===== src/rtl/truth_table_sweeper_pkg.sv =====
// Shared definitions for the truth-table sweeper.
//   MODE_*  : sweep order codes (2'b11 is reserved and behaves as MODE_UP)
//   state_t : controller states
package sweep_pkg;
    localparam logic [1:0] MODE_UP   = 2'b00;
    localparam logic [1:0] MODE_DOWN = 2'b01;
    localparam logic [1:0] MODE_GRAY = 2'b10;

    typedef enum logic [1:0] {
        IDLE = 2'd0,
        RUN  = 2'd1,
        DONE = 2'd2
    } state_t;
endpackage


===== src/rtl/truth_table_sweeper_if.sv =====
// Control/data bundle between a sweep controller and the sweeper.
//   master : controller side (drives start/abort/mode/exp_tt and the DUT's q_in)
//   slave  : sweeper side (drives vec_out, status and results)
interface truth_table_sweeper_if #(
    parameter int N_IN = 3
);
    localparam int TT_W = 1 << N_IN;

    logic              start;
    logic              abort;
    logic [1:0]        mode;
    logic [TT_W-1:0]   exp_tt;
    logic              q_in;
    logic [N_IN-1:0]   vec_out;
    logic              busy;
    logic              done;
    logic [TT_W-1:0]   tt_out;
    logic [N_IN:0]     err_count;
    logic              err_flag;
    logic [N_IN-1:0]   first_err_vec;

    modport master (
        output start, abort, mode, exp_tt, q_in,
        input  vec_out, busy, done, tt_out, err_count, err_flag, first_err_vec
    );

    modport slave (
        input  start, abort, mode, exp_tt, q_in,
        output vec_out, busy, done, tt_out, err_count, err_flag, first_err_vec
    );
endinterface


===== src/rtl/truth_table_sweeper_vec_map.sv =====
// Combinational sweep-order map: (index, mode) -> vector.
//   index : position in the sweep, 0 .. 2^N_IN-1
//   mode  : sweep order code; reserved code falls back to ascending
//   vec   : vector value applied to the DUT for that position
module sweep_vec_map
    import sweep_pkg::*;
#(
    parameter int N_IN = 3
) (
    input  logic [N_IN-1:0] index,
    input  logic [1:0]      mode,
    output logic [N_IN-1:0] vec
);
    always_comb begin
        vec = index;
        case (mode)
            MODE_DOWN: vec = ~index;               // (2^N_IN-1) - index
            MODE_GRAY: vec = index ^ (index >> 1);
            default:   vec = index;
        endcase
    end
endmodule


===== src/rtl/truth_table_sweeper.sv =====
// Exhaustive stimulus engine for a small combinational DUT.
// Walks all 2^N_IN vectors in the latched order, holds each HOLD cycles,
// samples q_in on the last hold cycle, builds the captured truth table and
// counts mismatches against exp_tt.
//   clk, reset : rising-edge clock, asynchronous active-high reset
//   bus        : start/abort/mode/exp_tt/q_in in; vec_out, busy, done,
//                tt_out, err_count, err_flag, first_err_vec out
module truth_table_sweeper
    import sweep_pkg::*;
#(
    parameter int N_IN = 3,
    parameter int HOLD = 2
) (
    input  logic                  clk,
    input  logic                  reset,
    truth_table_sweeper_if.slave  bus
);
    localparam int              NVEC      = 1 << N_IN;
    localparam int              HW        = $clog2(HOLD + 1);
    localparam logic [HW-1:0]   HOLD_LAST = HW'(HOLD - 1);
    localparam logic [N_IN:0]   LAST_STEP = (N_IN + 1)'(NVEC - 1);

    state_t            state_q, state_d;
    logic [N_IN:0]     step_q;
    logic [HW-1:0]     hold_q;
    logic [1:0]        mode_q;
    logic [N_IN-1:0]   vec_q;
    logic [NVEC-1:0]   tt_q;
    logic [N_IN:0]     err_q;
    logic [N_IN-1:0]   first_q;
    logic              busy_q;
    logic              done_q;

    logic              start_ok;
    logic              sample;
    logic              last;
    logic              mismatch;
    logic [N_IN-1:0]   map_idx;
    logic [1:0]        map_mode;
    logic [N_IN-1:0]   map_vec;

    assign start_ok = (state_q == IDLE) && bus.start && !bus.abort;
    // abort suppresses the sample that would otherwise land on the same edge
    assign sample   = (state_q == RUN) && !bus.abort && (hold_q == HOLD_LAST);
    assign last     = sample && (step_q == LAST_STEP);
    assign mismatch = bus.q_in != bus.exp_tt[vec_q];

    // One mapper serves both the first vector (live mode) and every advance
    // (latched mode); the index wraps on the final step but is unused there.
    assign map_idx  = start_ok ? '0 : step_q[N_IN-1:0] + 1'b1;
    assign map_mode = start_ok ? bus.mode : mode_q;

    sweep_vec_map #(.N_IN(N_IN)) u_map (
        .index (map_idx),
        .mode  (map_mode),
        .vec   (map_vec)
    );

    always_ff @(posedge clk or posedge reset) begin
        if (reset) state_q <= IDLE;
        else       state_q <= state_d;
    end

    always_comb begin
        state_d = state_q;
        case (state_q)
            IDLE:    if (start_ok) state_d = RUN;
            RUN:     if (bus.abort) state_d = IDLE;
                     else if (last) state_d = DONE;
            DONE:    state_d = IDLE;
            default: state_d = IDLE;
        endcase
    end

    always_ff @(posedge clk or posedge reset) begin
        if (reset) begin
            step_q  <= '0;
            hold_q  <= '0;
            mode_q  <= MODE_UP;
            vec_q   <= '0;
            tt_q    <= '0;
            err_q   <= '0;
            first_q <= '0;
            busy_q  <= 1'b0;
            done_q  <= 1'b0;
        end else begin
            busy_q <= (state_d == RUN);
            done_q <= last;
            if (start_ok) begin
                mode_q  <= bus.mode;
                step_q  <= '0;
                hold_q  <= '0;
                vec_q   <= map_vec;
                tt_q    <= '0;
                err_q   <= '0;
                first_q <= '0;
            end else if (state_q == RUN && !bus.abort) begin
                if (sample) begin
                    tt_q[vec_q] <= bus.q_in;
                    if (mismatch) begin
                        err_q <= err_q + 1'b1;
                        if (err_q == '0) first_q <= vec_q;
                    end
                    step_q <= step_q + 1'b1;
                    hold_q <= '0;
                    if (!last) vec_q <= map_vec;  // last vector stays on the pins
                end else begin
                    hold_q <= hold_q + 1'b1;
                end
            end
        end
    end

    assign bus.vec_out       = vec_q;
    assign bus.busy          = busy_q;
    assign bus.done          = done_q;
    assign bus.tt_out        = tt_q;
    assign bus.err_count     = err_q;
    assign bus.err_flag      = |err_q;
    assign bus.first_err_vec = first_q;
endmodule


===== src/flat_wrapper.sv =====
// flat-port wrapper written by rule: the top's interface ports become plain ports
module truth_table_sweeper_flat import sweep_pkg::*;
#(
    parameter int N_IN = 3,
    parameter int HOLD = 2
)
  (clk, reset, bus_start, bus_abort, bus_mode, bus_exp_tt, bus_q_in, bus_vec_out, bus_busy, bus_done, bus_tt_out, bus_err_count, bus_err_flag, bus_first_err_vec);
  truth_table_sweeper_if #(.N_IN(N_IN)) bus_i ();
  input  logic clk;
  input  logic reset;
  input wire logic [$bits(bus_i.start)-1:0] bus_start;
  input wire logic [$bits(bus_i.abort)-1:0] bus_abort;
  input wire logic [$bits(bus_i.mode)-1:0] bus_mode;
  input wire logic [$bits(bus_i.exp_tt)-1:0] bus_exp_tt;
  input wire logic [$bits(bus_i.q_in)-1:0] bus_q_in;
  output wire logic [$bits(bus_i.vec_out)-1:0] bus_vec_out;
  output wire logic [$bits(bus_i.busy)-1:0] bus_busy;
  output wire logic [$bits(bus_i.done)-1:0] bus_done;
  output wire logic [$bits(bus_i.tt_out)-1:0] bus_tt_out;
  output wire logic [$bits(bus_i.err_count)-1:0] bus_err_count;
  output wire logic [$bits(bus_i.err_flag)-1:0] bus_err_flag;
  output wire logic [$bits(bus_i.first_err_vec)-1:0] bus_first_err_vec;
  assign bus_i.start = bus_start;
  assign bus_i.abort = bus_abort;
  assign bus_i.mode = bus_mode;
  assign bus_i.exp_tt = bus_exp_tt;
  assign bus_i.q_in = bus_q_in;
  assign bus_vec_out = bus_i.vec_out;
  assign bus_busy = bus_i.busy;
  assign bus_done = bus_i.done;
  assign bus_tt_out = bus_i.tt_out;
  assign bus_err_count = bus_i.err_count;
  assign bus_err_flag = bus_i.err_flag;
  assign bus_first_err_vec = bus_i.first_err_vec;
  truth_table_sweeper #(.N_IN(N_IN), .HOLD(HOLD)) u_core (.clk(clk), .reset(reset), .bus(bus_i));
endmodule

===== config.mk =====
export PLATFORM = ihp-sg13g2
export DESIGN_NAME = truth_table_sweeper_flat
export DESIGN_NICKNAME = d
export VERILOG_FILES = /design/src/rtl/truth_table_sweeper_pkg.sv /design/src/rtl/truth_table_sweeper_if.sv /design/src/rtl/truth_table_sweeper_vec_map.sv /design/src/rtl/truth_table_sweeper.sv /design/src/flat_wrapper.sv
export SDC_FILE = /design/constraint.sdc
export NUM_CORES = 1
export LEC_CHECK = 0
export BUFFER_PORTS_ARGS = -buffer_cell sg13g2_buf_2
export CORE_MARGIN = 17
export CORE_UTILIZATION = 55
export DETAILED_ROUTE_END_ITERATION = 10
export HOLD_SLACK_MARGIN = 0.03
export PLACE_DENSITY = 0.82
export SETUP_SLACK_MARGIN = 0.5
export SLEW_MARGIN = 5
export SYNTH_ARGS = -nofsm -noshare
export SYNTH_HDL_FRONTEND = slang
export SYNTH_SLANG_ARGS = --single-unit

===== constraint.sdc =====
create_clock -name clk -period 2.1 [get_ports clk]
set_input_delay 0.105 -clock clk [delete_from_list [all_inputs] [get_ports clk]]
set_output_delay 0.105 -clock clk [all_outputs]
set_load 0.005 [all_outputs]

### Word-level counts from Yosys, hierarchy flattened

Cells that the tools add are included.

* bits in registers: 30
* input port bits: 15
* output and inout port bits: 21
* logic and storage cells: 78

* $add $sub $neg: 4
* $lt $le $gt $ge: 2
* equality and inequality tests: 8
* muxes and demuxes: 34
* bitwise logic cells: 2
* reduce and logical (&&, ||, !) cells: 18

Operators by type and width (number)
* 3-bit 2-to-1 mux: 10
* 4-bit 2-to-1 mux: 7
* 8-bit 2-to-1 mux: 3
* 2-bit 2-to-1 mux: 7
* 4-bit by 1-bit adder with 4-bit output, second input constant: 2
* 8-bit bitwise mux: 1
* 2-bit by 1-bit equality test with 1-bit output, second input constant: 4
* 2-bit nonzero test: 4
* 1-bit logical AND: 6
* 3-bit one-hot mux with 2 select lines: 1
* 3-bit AND reduction: 2
* 4-bit by 3-bit equality test with 1-bit output, second input constant: 1
* 4-bit logical NOT: 1
* 3-bit by 4-bit < comparator with 1-bit output, second input constant: 1
* 2-bit one-hot mux with 2 select lines: 1
* 4-bit AND reduction: 1
* 4-bit OR reduction: 1
* 3-bit by 1-bit adder with 3-bit output, second input constant: 1
* 1-bit binary-select mux with 3-bit select: 1
* 1-bit demux with 3-bit select: 1
* 3-bit by 1-bit >= comparator with 1-bit output, second input constant: 1
* 3-bit inverter: 1
* 3-bit by 2-bit bitwise XOR with 3-bit output: 1
* 2-bit by 1-bit adder with 2-bit output, second input constant: 1
* 7 further kinds: 8

### Depth between registers and ports, before layout

Gate-level depths: netlist (run 1).

* word-level depth: 10
* mapped depth: 6
* mapped depth without buffers: 5

### By module

From an unflattened synthesis (run 1), not the netlist that was laid out.

* cells, all modules: 171
* area, all modules: 2928.4 um^2

By module, submodules not included
* truth_table_sweeper: times used 1, cells an instance 164, area each 2841.4 um^2, seq. area each 1371.7 um^2
* sweep_vec_map: times used 1, cells an instance 7, area each 87.1 um^2, seq. area each 0.0 um^2

### Least setup slack after synthesis (run 1)

No wires, ideal clock.

* path kind: flip-flop to flip-flop
* from: register u_core.vec_q[0], in the netlist u_core.bus.vec_out[0]
* to: register u_core.first_q[0], in the netlist u_core.bus.first_err_vec[0]
* arrival: 1.103 ns
* data required time: 1.969 ns
* path slack: 0.866 ns
* cell stages (with the launch flop): 7
* clock period less this slack: 1.234 ns
* cells stage by stage: dfrbpq_1 -> buf_16 -> mux4_1 -> mux2_2 -> xnor2_1 -> nand3_1 -> o21ai_1

* longest elaborated chain between the ends: 5
* elaborated cells on any way between the ends: 10
* those cells by class: eq/ne: 1; mux: 7; reduce/logical: 2

RTL lines
* start: declaration: line truth_table_sweeper.sv:27 `logic [N_IN-1:0] vec_q;`
* start signal: assignment: line truth_table_sweeper.sv:93 `vec_q <= map_vec;`
* start signal: assignment: line truth_table_sweeper.sv:106 `if (!last) vec_q <= map_vec;`
* 1-bit binary-select mux with 3-bit select / 3-bit 2-to-1 mux (equally long branches): line truth_table_sweeper.sv:46, truth_table_sweeper.sv:102
* 1-bit 2-to-1 mux (not written as such) / 3-bit 2-to-1 mux (equally long branches): line truth_table_sweeper.sv:46, truth_table_sweeper.sv:100
* 1-bit != test / 3-bit 2-to-1 mux (equally long branches): line truth_table_sweeper.sv:46, truth_table_sweeper.sv:98
* 2-bit nonzero test (no source line) / 3-bit 2-to-1 mux (equally long branches)
* 4-bit AND reduction (no source line) / 3-bit 2-to-1 mux (equally long branches)
* end signal: assignment: line truth_table_sweeper.sv:102 `if (err_q == '0) first_q <= vec_q;`
* end: declaration: line truth_table_sweeper.sv:30 `logic [N_IN-1:0] first_q;`

Parallel ways exist; a longest one is shown, timed or not. The select of a mux whose other input is x is not followed.
A chain may end at the register's enable or synchronous reset.

### Worst setup path after layout (run 1)

Ends and elaborated chain as after synthesis.

==> flow_summary.toml, run 1 <==
[grt]
antenna_found_initial = 0
grt_max_degree = 9
grt.overflow.total = 0
first_global_vias = 1452
grtUsageTotal_pct = 6.90
grt_first_pass_wirelength_um = 9220

[cts]
cts_root_buf = "buf_4"
hold_buffers = 0
htree_num_levels = 2
clk_path_buf_depth = 2
clkLatencyLatePin_ns = 0.20
clk_pin_slew_ns = 0.05
cts_buffers = 5
postCtsSetupRepairBufs = 0
cts.repair.resized = 0
clock-sinks = 28
cts_tree = "done"

[timing]
min_period_ns = 1.43
finClkSkew_ns = 0.00748
slew-limit-headroom_pct = 88.9
report.final.setup_viol = 0
min_period_over_period_pct = 68.2
fin_setup_tns_ns = 0
rsz0062_at_grt = "false"
fmax_mhz = 698
finalHoldViolCount = 0
tightest_slew_ns = 0.280
setup_ws_ns = 0.668
drv_fanout = 0
slew_violations = 0

[synth]
synth_area_leaders = "dfrbpq_1, a21oi_1, o21ai_1"
synth_area_per_cell_um2 = 16.3
synth_most_common_cell = "dfrbpq_1"
synthesis.nets = 201
synth.top_cell.area_share_pct = 45.3
synth_seq_area_share_pct = 45.3
synthCells = 186
synth_top_area_cell = "dfrbpq_1"
synth_cell_types = 33
syn_area_mm2 = 0.00303
ys_ff_latch = 28
yosys-top-cells-count = "dfrbpq_1, a21oi_1, nor2_1"
synthFlopType = "dfrbpq_1"
ys.warnings.count = 1

[placement]
port_buffers = 35
dpl.hpwl_um = 4490
gp_congestion = 0.474
dp_worst_setup_slack_ns = 0.697
postPlaceCellArea_mm2 = 0.00333

[detailed_routing]
via_per_inst = 6.31
wirelength_um = 5650
wire_per_inst_um = 24.5
wl_metal4_um = 88
first_pass_iters = 4
metal3_length_um = 2310
wirelength_metal2_um = 3240
drc = 0
vias = 1452
drt_iter0_drc = 114
ant_nets = 0

[critical_path]
r2r_setup_slack_ns = 0.67
crit_type = "flop to flop"
worstReg2RegEnd = "u_core.bus.first_err_vec[0]"
worstSetupEndpointType = "flop"
worst-path-max-fanout = 8
crit_path_end = "u_core.bus.first_err_vec[0]"
crit_required_ns = 2.16
startpoint_type = "flop"
worstPathArrival_ns = 1.50
r2r_cells = 5
crit_start = "u_core.bus.vec_out[0]"
r2r_start = "u_core.bus.vec_out[0]"

[floorplan]
die_y_um = 108
fp.dieW_um = 108
n_tap_cell = 0
die_area_mm2 = 0.0117
ios = 36
coreArea_mm2 = 0.00531
start_util_pct = 57.0
rows = 19

[cells_and_area]
layout-drive-gt1-share_pct = 20.9
antennaDiodeCount = 0
syn_to_final_growth_pct = 12.5
final_cell_area_mm2 = 0.00341
nets = 247

[pwr]
finalPower_mw = 1.49
p_leak_nw = 136
power.density_mw_per_mm2 = 436
peakVddDrop_uv = 3240

[hold_path]
hold_path_class = "input pin to flop"

[run]
drv_cap = 0

[outcome]
status = "finished, final reports clean"
area by class of cell:
cell class | count | area, µm²
Inverter | 11 | 61.7
Multi-Input combinational cell | 140 | 1500
Timing Repair Buffer | 46 | 397
Fill cell | 275 | 1900
Sequential cell | 28 | 1370
Clock buffer | 5 | 72.6
cell families (layout without fill, tap and decap cells):
logic type	after synthesis	in the layout	share of synthesized area (%)
xor+xnor	8	8	3.83
compound gates	37	37	12.1
simple gates	87	87	27.5
flops	28	28	45.3
mux	8	8	6.17
buf+inv	18	62	5.09
registers in the layout, summed over array words and instances (netlist names):
signal,flops
u_core.bus.tt_out,8
u_core.bus.err_count,4
u_core.step_q,4
u_core.bus.first_err_vec,3
u_core.bus.vec_out,3
u_core.hold_q,2
u_core.mode_q,2
u_core.bus.done,1
u_core.state_q,1
cells in the final DEF (no fill, tap or decap), drive strengths merged:
cell    instances
nor3            8
nor4            7
inv            11
a22oi           1
a21o            5
nor2           17
and2            5
xnor2           6
dfrbpq         28
xor2            2
or2             3
or4             2
nand2          15
or3             4
o21ai          14
nor2b           4
nand2b          4
buf            51
nand3           6
a21oi          15
mux4            2
nand4           9
and3            1
nand3b          2
a221oi          2
mux2            6
through the flow:
| stage | cells | utilization (%) | hold slack, ns |
|---|---|---|---|
| after CTS | 230 | 64.1 | 0.0816 |
| after detailed placement | 225 | 62.8 | 0.269 |
| final | 230 | 64.1 | 0.0897 |
| after global routing | 230 | 64.1 | 0.0789 |
| after floorplan | 186 | - | 0.211 |
| after global placement | 225 | 62.8 | 0.266 |
critical path, cell delays in order, from the launching register on:
cell,delay (ns)
dfrbpq_1,0.30
mux4_1,0.28
mux2_2,0.19
xnor2_1,0.23
nand3_1,0.19
o21ai_1,0.12
per-layer routing:
| layer | part of all wire, % | global-route usage [%] | vias to the layer above |
|---|---|---|---|
| Metal5 | 0 | 0 | - |
| Metal4 | 1.6 | 0 | 0 |
| Metal3 | 41 | 10.0 | 26 |
| Metal2 | 57 | 18.8 | 652 |
| Metal1 | - | - | 774 |
power breakdown:
part           switching, mW  internal, mW
Combinational          0.201         0.183
Clock                  0.106        0.0881
Sequential            0.0744         0.834
Total                  0.381          1.10
worst min path at each step:
stage                                start              endpoint  slack, ns  cells after the start
final                          bus_mode[1]      u_core.mode_q[1]       0.09                      3
after global routing           bus_mode[1]      u_core.mode_q[1]       0.08                      3
after global placement    u_core.hold_q[1]      u_core.hold_q[1]       0.27                      2
after detailed placement  u_core.hold_q[1]      u_core.hold_q[1]       0.27                      2
after CTS                      bus_mode[1]      u_core.mode_q[1]       0.08                      3
after floorplan                   bus_q_in  u_core.bus.tt_out[0]       0.21                      2
Note: power is estimated with default switching activity, not from simulation.
==> run 2, diff against run 1 <==
- clock period: 2.1 -> 1.43 ns (I/O delays scaled with it)
==> run 2 against run 1 <==
Compared with the run above: via count up 9.2%; clock-buffer cell count up 2; global-route usage up 0.47 points; flip-flop and latch count unchanged; first-iteration DRC count up 0.88%; clock power up 62%; sequential power up 48%; utilization up 6.0 points; non-clock buffer count up 23; die area unchanged; maximum frequency up 16%; power up 56%; critical path type unchanged; highest routed layer unchanged.
==> flow_summary.toml, run 2 (synthesis gave the netlist of run 1 again) <==
[placement]
gp_congestion = 0.474
dp_worst_setup_slack_ns = 0.140
dpl.hpwl_um = 4630
port_buffers = 35

[cells_and_area]
antennaDiodeCount = 0
utilization_pct = 70.2
syn_to_final_growth_pct = 23.0
final_common_cell = "buf_2"
nets = 270
mostFrequentLayoutCells = "buf_2, buf_1, dfrbpq_1, a21oi_1, o21ai_1"
fillers = 263
largest_reg_flops = 8
layout-drive-gt1-share_pct = 29.0

[floorplan]
coreArea_mm2 = 0.00531
n_tap_cell = 0
rows = 19
start_util_pct = 57.0
fp.dieW_um = 108
die_area_mm2 = 0.0117
ios = 36
die_y_um = 108

[detailed_routing]
wire_per_inst_um = 24.6
via_per_inst = 6.22
drc = 0
wirelength_um = 6260
drt_iter0_drc = 115
ant_nets = 0
vias = 1586
first_pass_iters = 4

[timing]
fin_setup_tns_ns = 0
min_period_over_period_pct = 86.1
finalHoldViolCount = 0
slew_violations = 0
tightest_slew_ns = 0.226
report.final.setup_viol = 0
drv_fanout = 0
min_period_ns = 1.23
slew-limit-headroom_pct = 91.0
fmax_mhz = 812
setup_ws_ns = 0.199
rsz0062_at_grt = "true"
finClkSkew_ns = 0.00743

[cts]
hold_buffers = 0
htree_num_levels = 2
clk_path_buf_depth = 2
clock-sinks = 28
cts_root_buf = "buf_4"
cts_buffers = 5
clkLatencyLatePin_ns = 0.20
cts_tree = "done"
clk_pin_slew_ns = 0.05

[critical_path]
worstSetupEndpointType = "flop"
worst-path-max-fanout = 4
crit_type = "flop to flop"
crit_required_ns = 1.51
startpoint_type = "flop"
worstPathArrival_ns = 1.31

[pwr]
power.density_mw_per_mm2 = 624
finalPower_mw = 2.33
p_leak_nw = 120
peakVddDrop_uv = 5760

[grt]
grt_first_pass_wirelength_um = 10100
first_global_vias = 1601
grt_max_degree = 9
grtUsageTotal_pct = 7.37
grt.overflow.total = 0
antenna_found_initial = 0

[hold_path]
hold_path_class = "input pin to flop"

[outcome]
status = "finished, final reports clean"

[run]
drv_cap = 0
run 2: cell count changes in the layout (fill, tap and decap cells not counted), sizes merged:
| cell | delta |
|---|---|
| buf | +25 |
run 2: timing repair:
| action | CTS | global route |
|---|---|---|
| gates resized for setup | 12 | 1 |
| endpoints found under the setup margin | 24 | 25 |
| setup buffers | 19 | 5 |
| pin swaps | 13 | 5 |
run 2: path summary, 6_finish.rpt:
check	start	to	slack, ns	cells past startpoint
setup / recovery	u_core.bus.vec_out[0]	u_core.bus.err_count[0]	0.20	6
hold / removal	bus_mode[1]	u_core.mode_q[1]	0.06	3
setup reg to reg	u_core.bus.vec_out[0]	u_core.bus.err_count[0]	0.20	6
hold reg to reg	u_core.hold_q[1]	u_core.hold_q[1]	0.28	2
max in group asynchronous	reset	u_core.step_q[2]	0.90	3
min in group asynchronous	reset	u_core.bus.vec_out[0]	0.23	2
run 2: metrics by stage:
step                area, µm²  hold slack (ns)  std cells
floorplan                3120            0.177        186
global placement         3390            0.260        224
detailed placement       3390            0.265        224
CTS                      3680           0.0562        250
global route             3720           0.0637        255
finish                   3720           0.0572        255
run 2: area by class of cell:
type	instances	area [µm²]	area share, %
Clock buffer	7	87.1	2.34
Inverter	11	61.7	1.66
Multi-Input combinational cell	140	1580	42.4
Sequential cell	28	1380	37.0
Timing Repair Buffer	69	621	16.7
run 2: layer usage:
metal   track usage (%)  routed length (µm)
Metal5                0                   0
Metal2             20.3                3470
Metal3             10.5                2550
Metal4                0                 247
run 2: critical path, stage by stage, from the launching register on:
cell,delay (ns)
dfrbpq_2,0.22
mux4_1,0.23
mux2_2,0.16
xnor2_1,0.16
buf_1,0.12
and2_1,0.11
mux2_1,0.11
run 2: report_power, final:
group | switching, mW | total [mW] | internal, mW
clock network | 0.169 | 0.314 | 0.145
registers | 0.110 | 1.34 | 1.23
logic | 0.350 | 0.674 | 0.324
total | 0.629 | 2.33 | 1.70
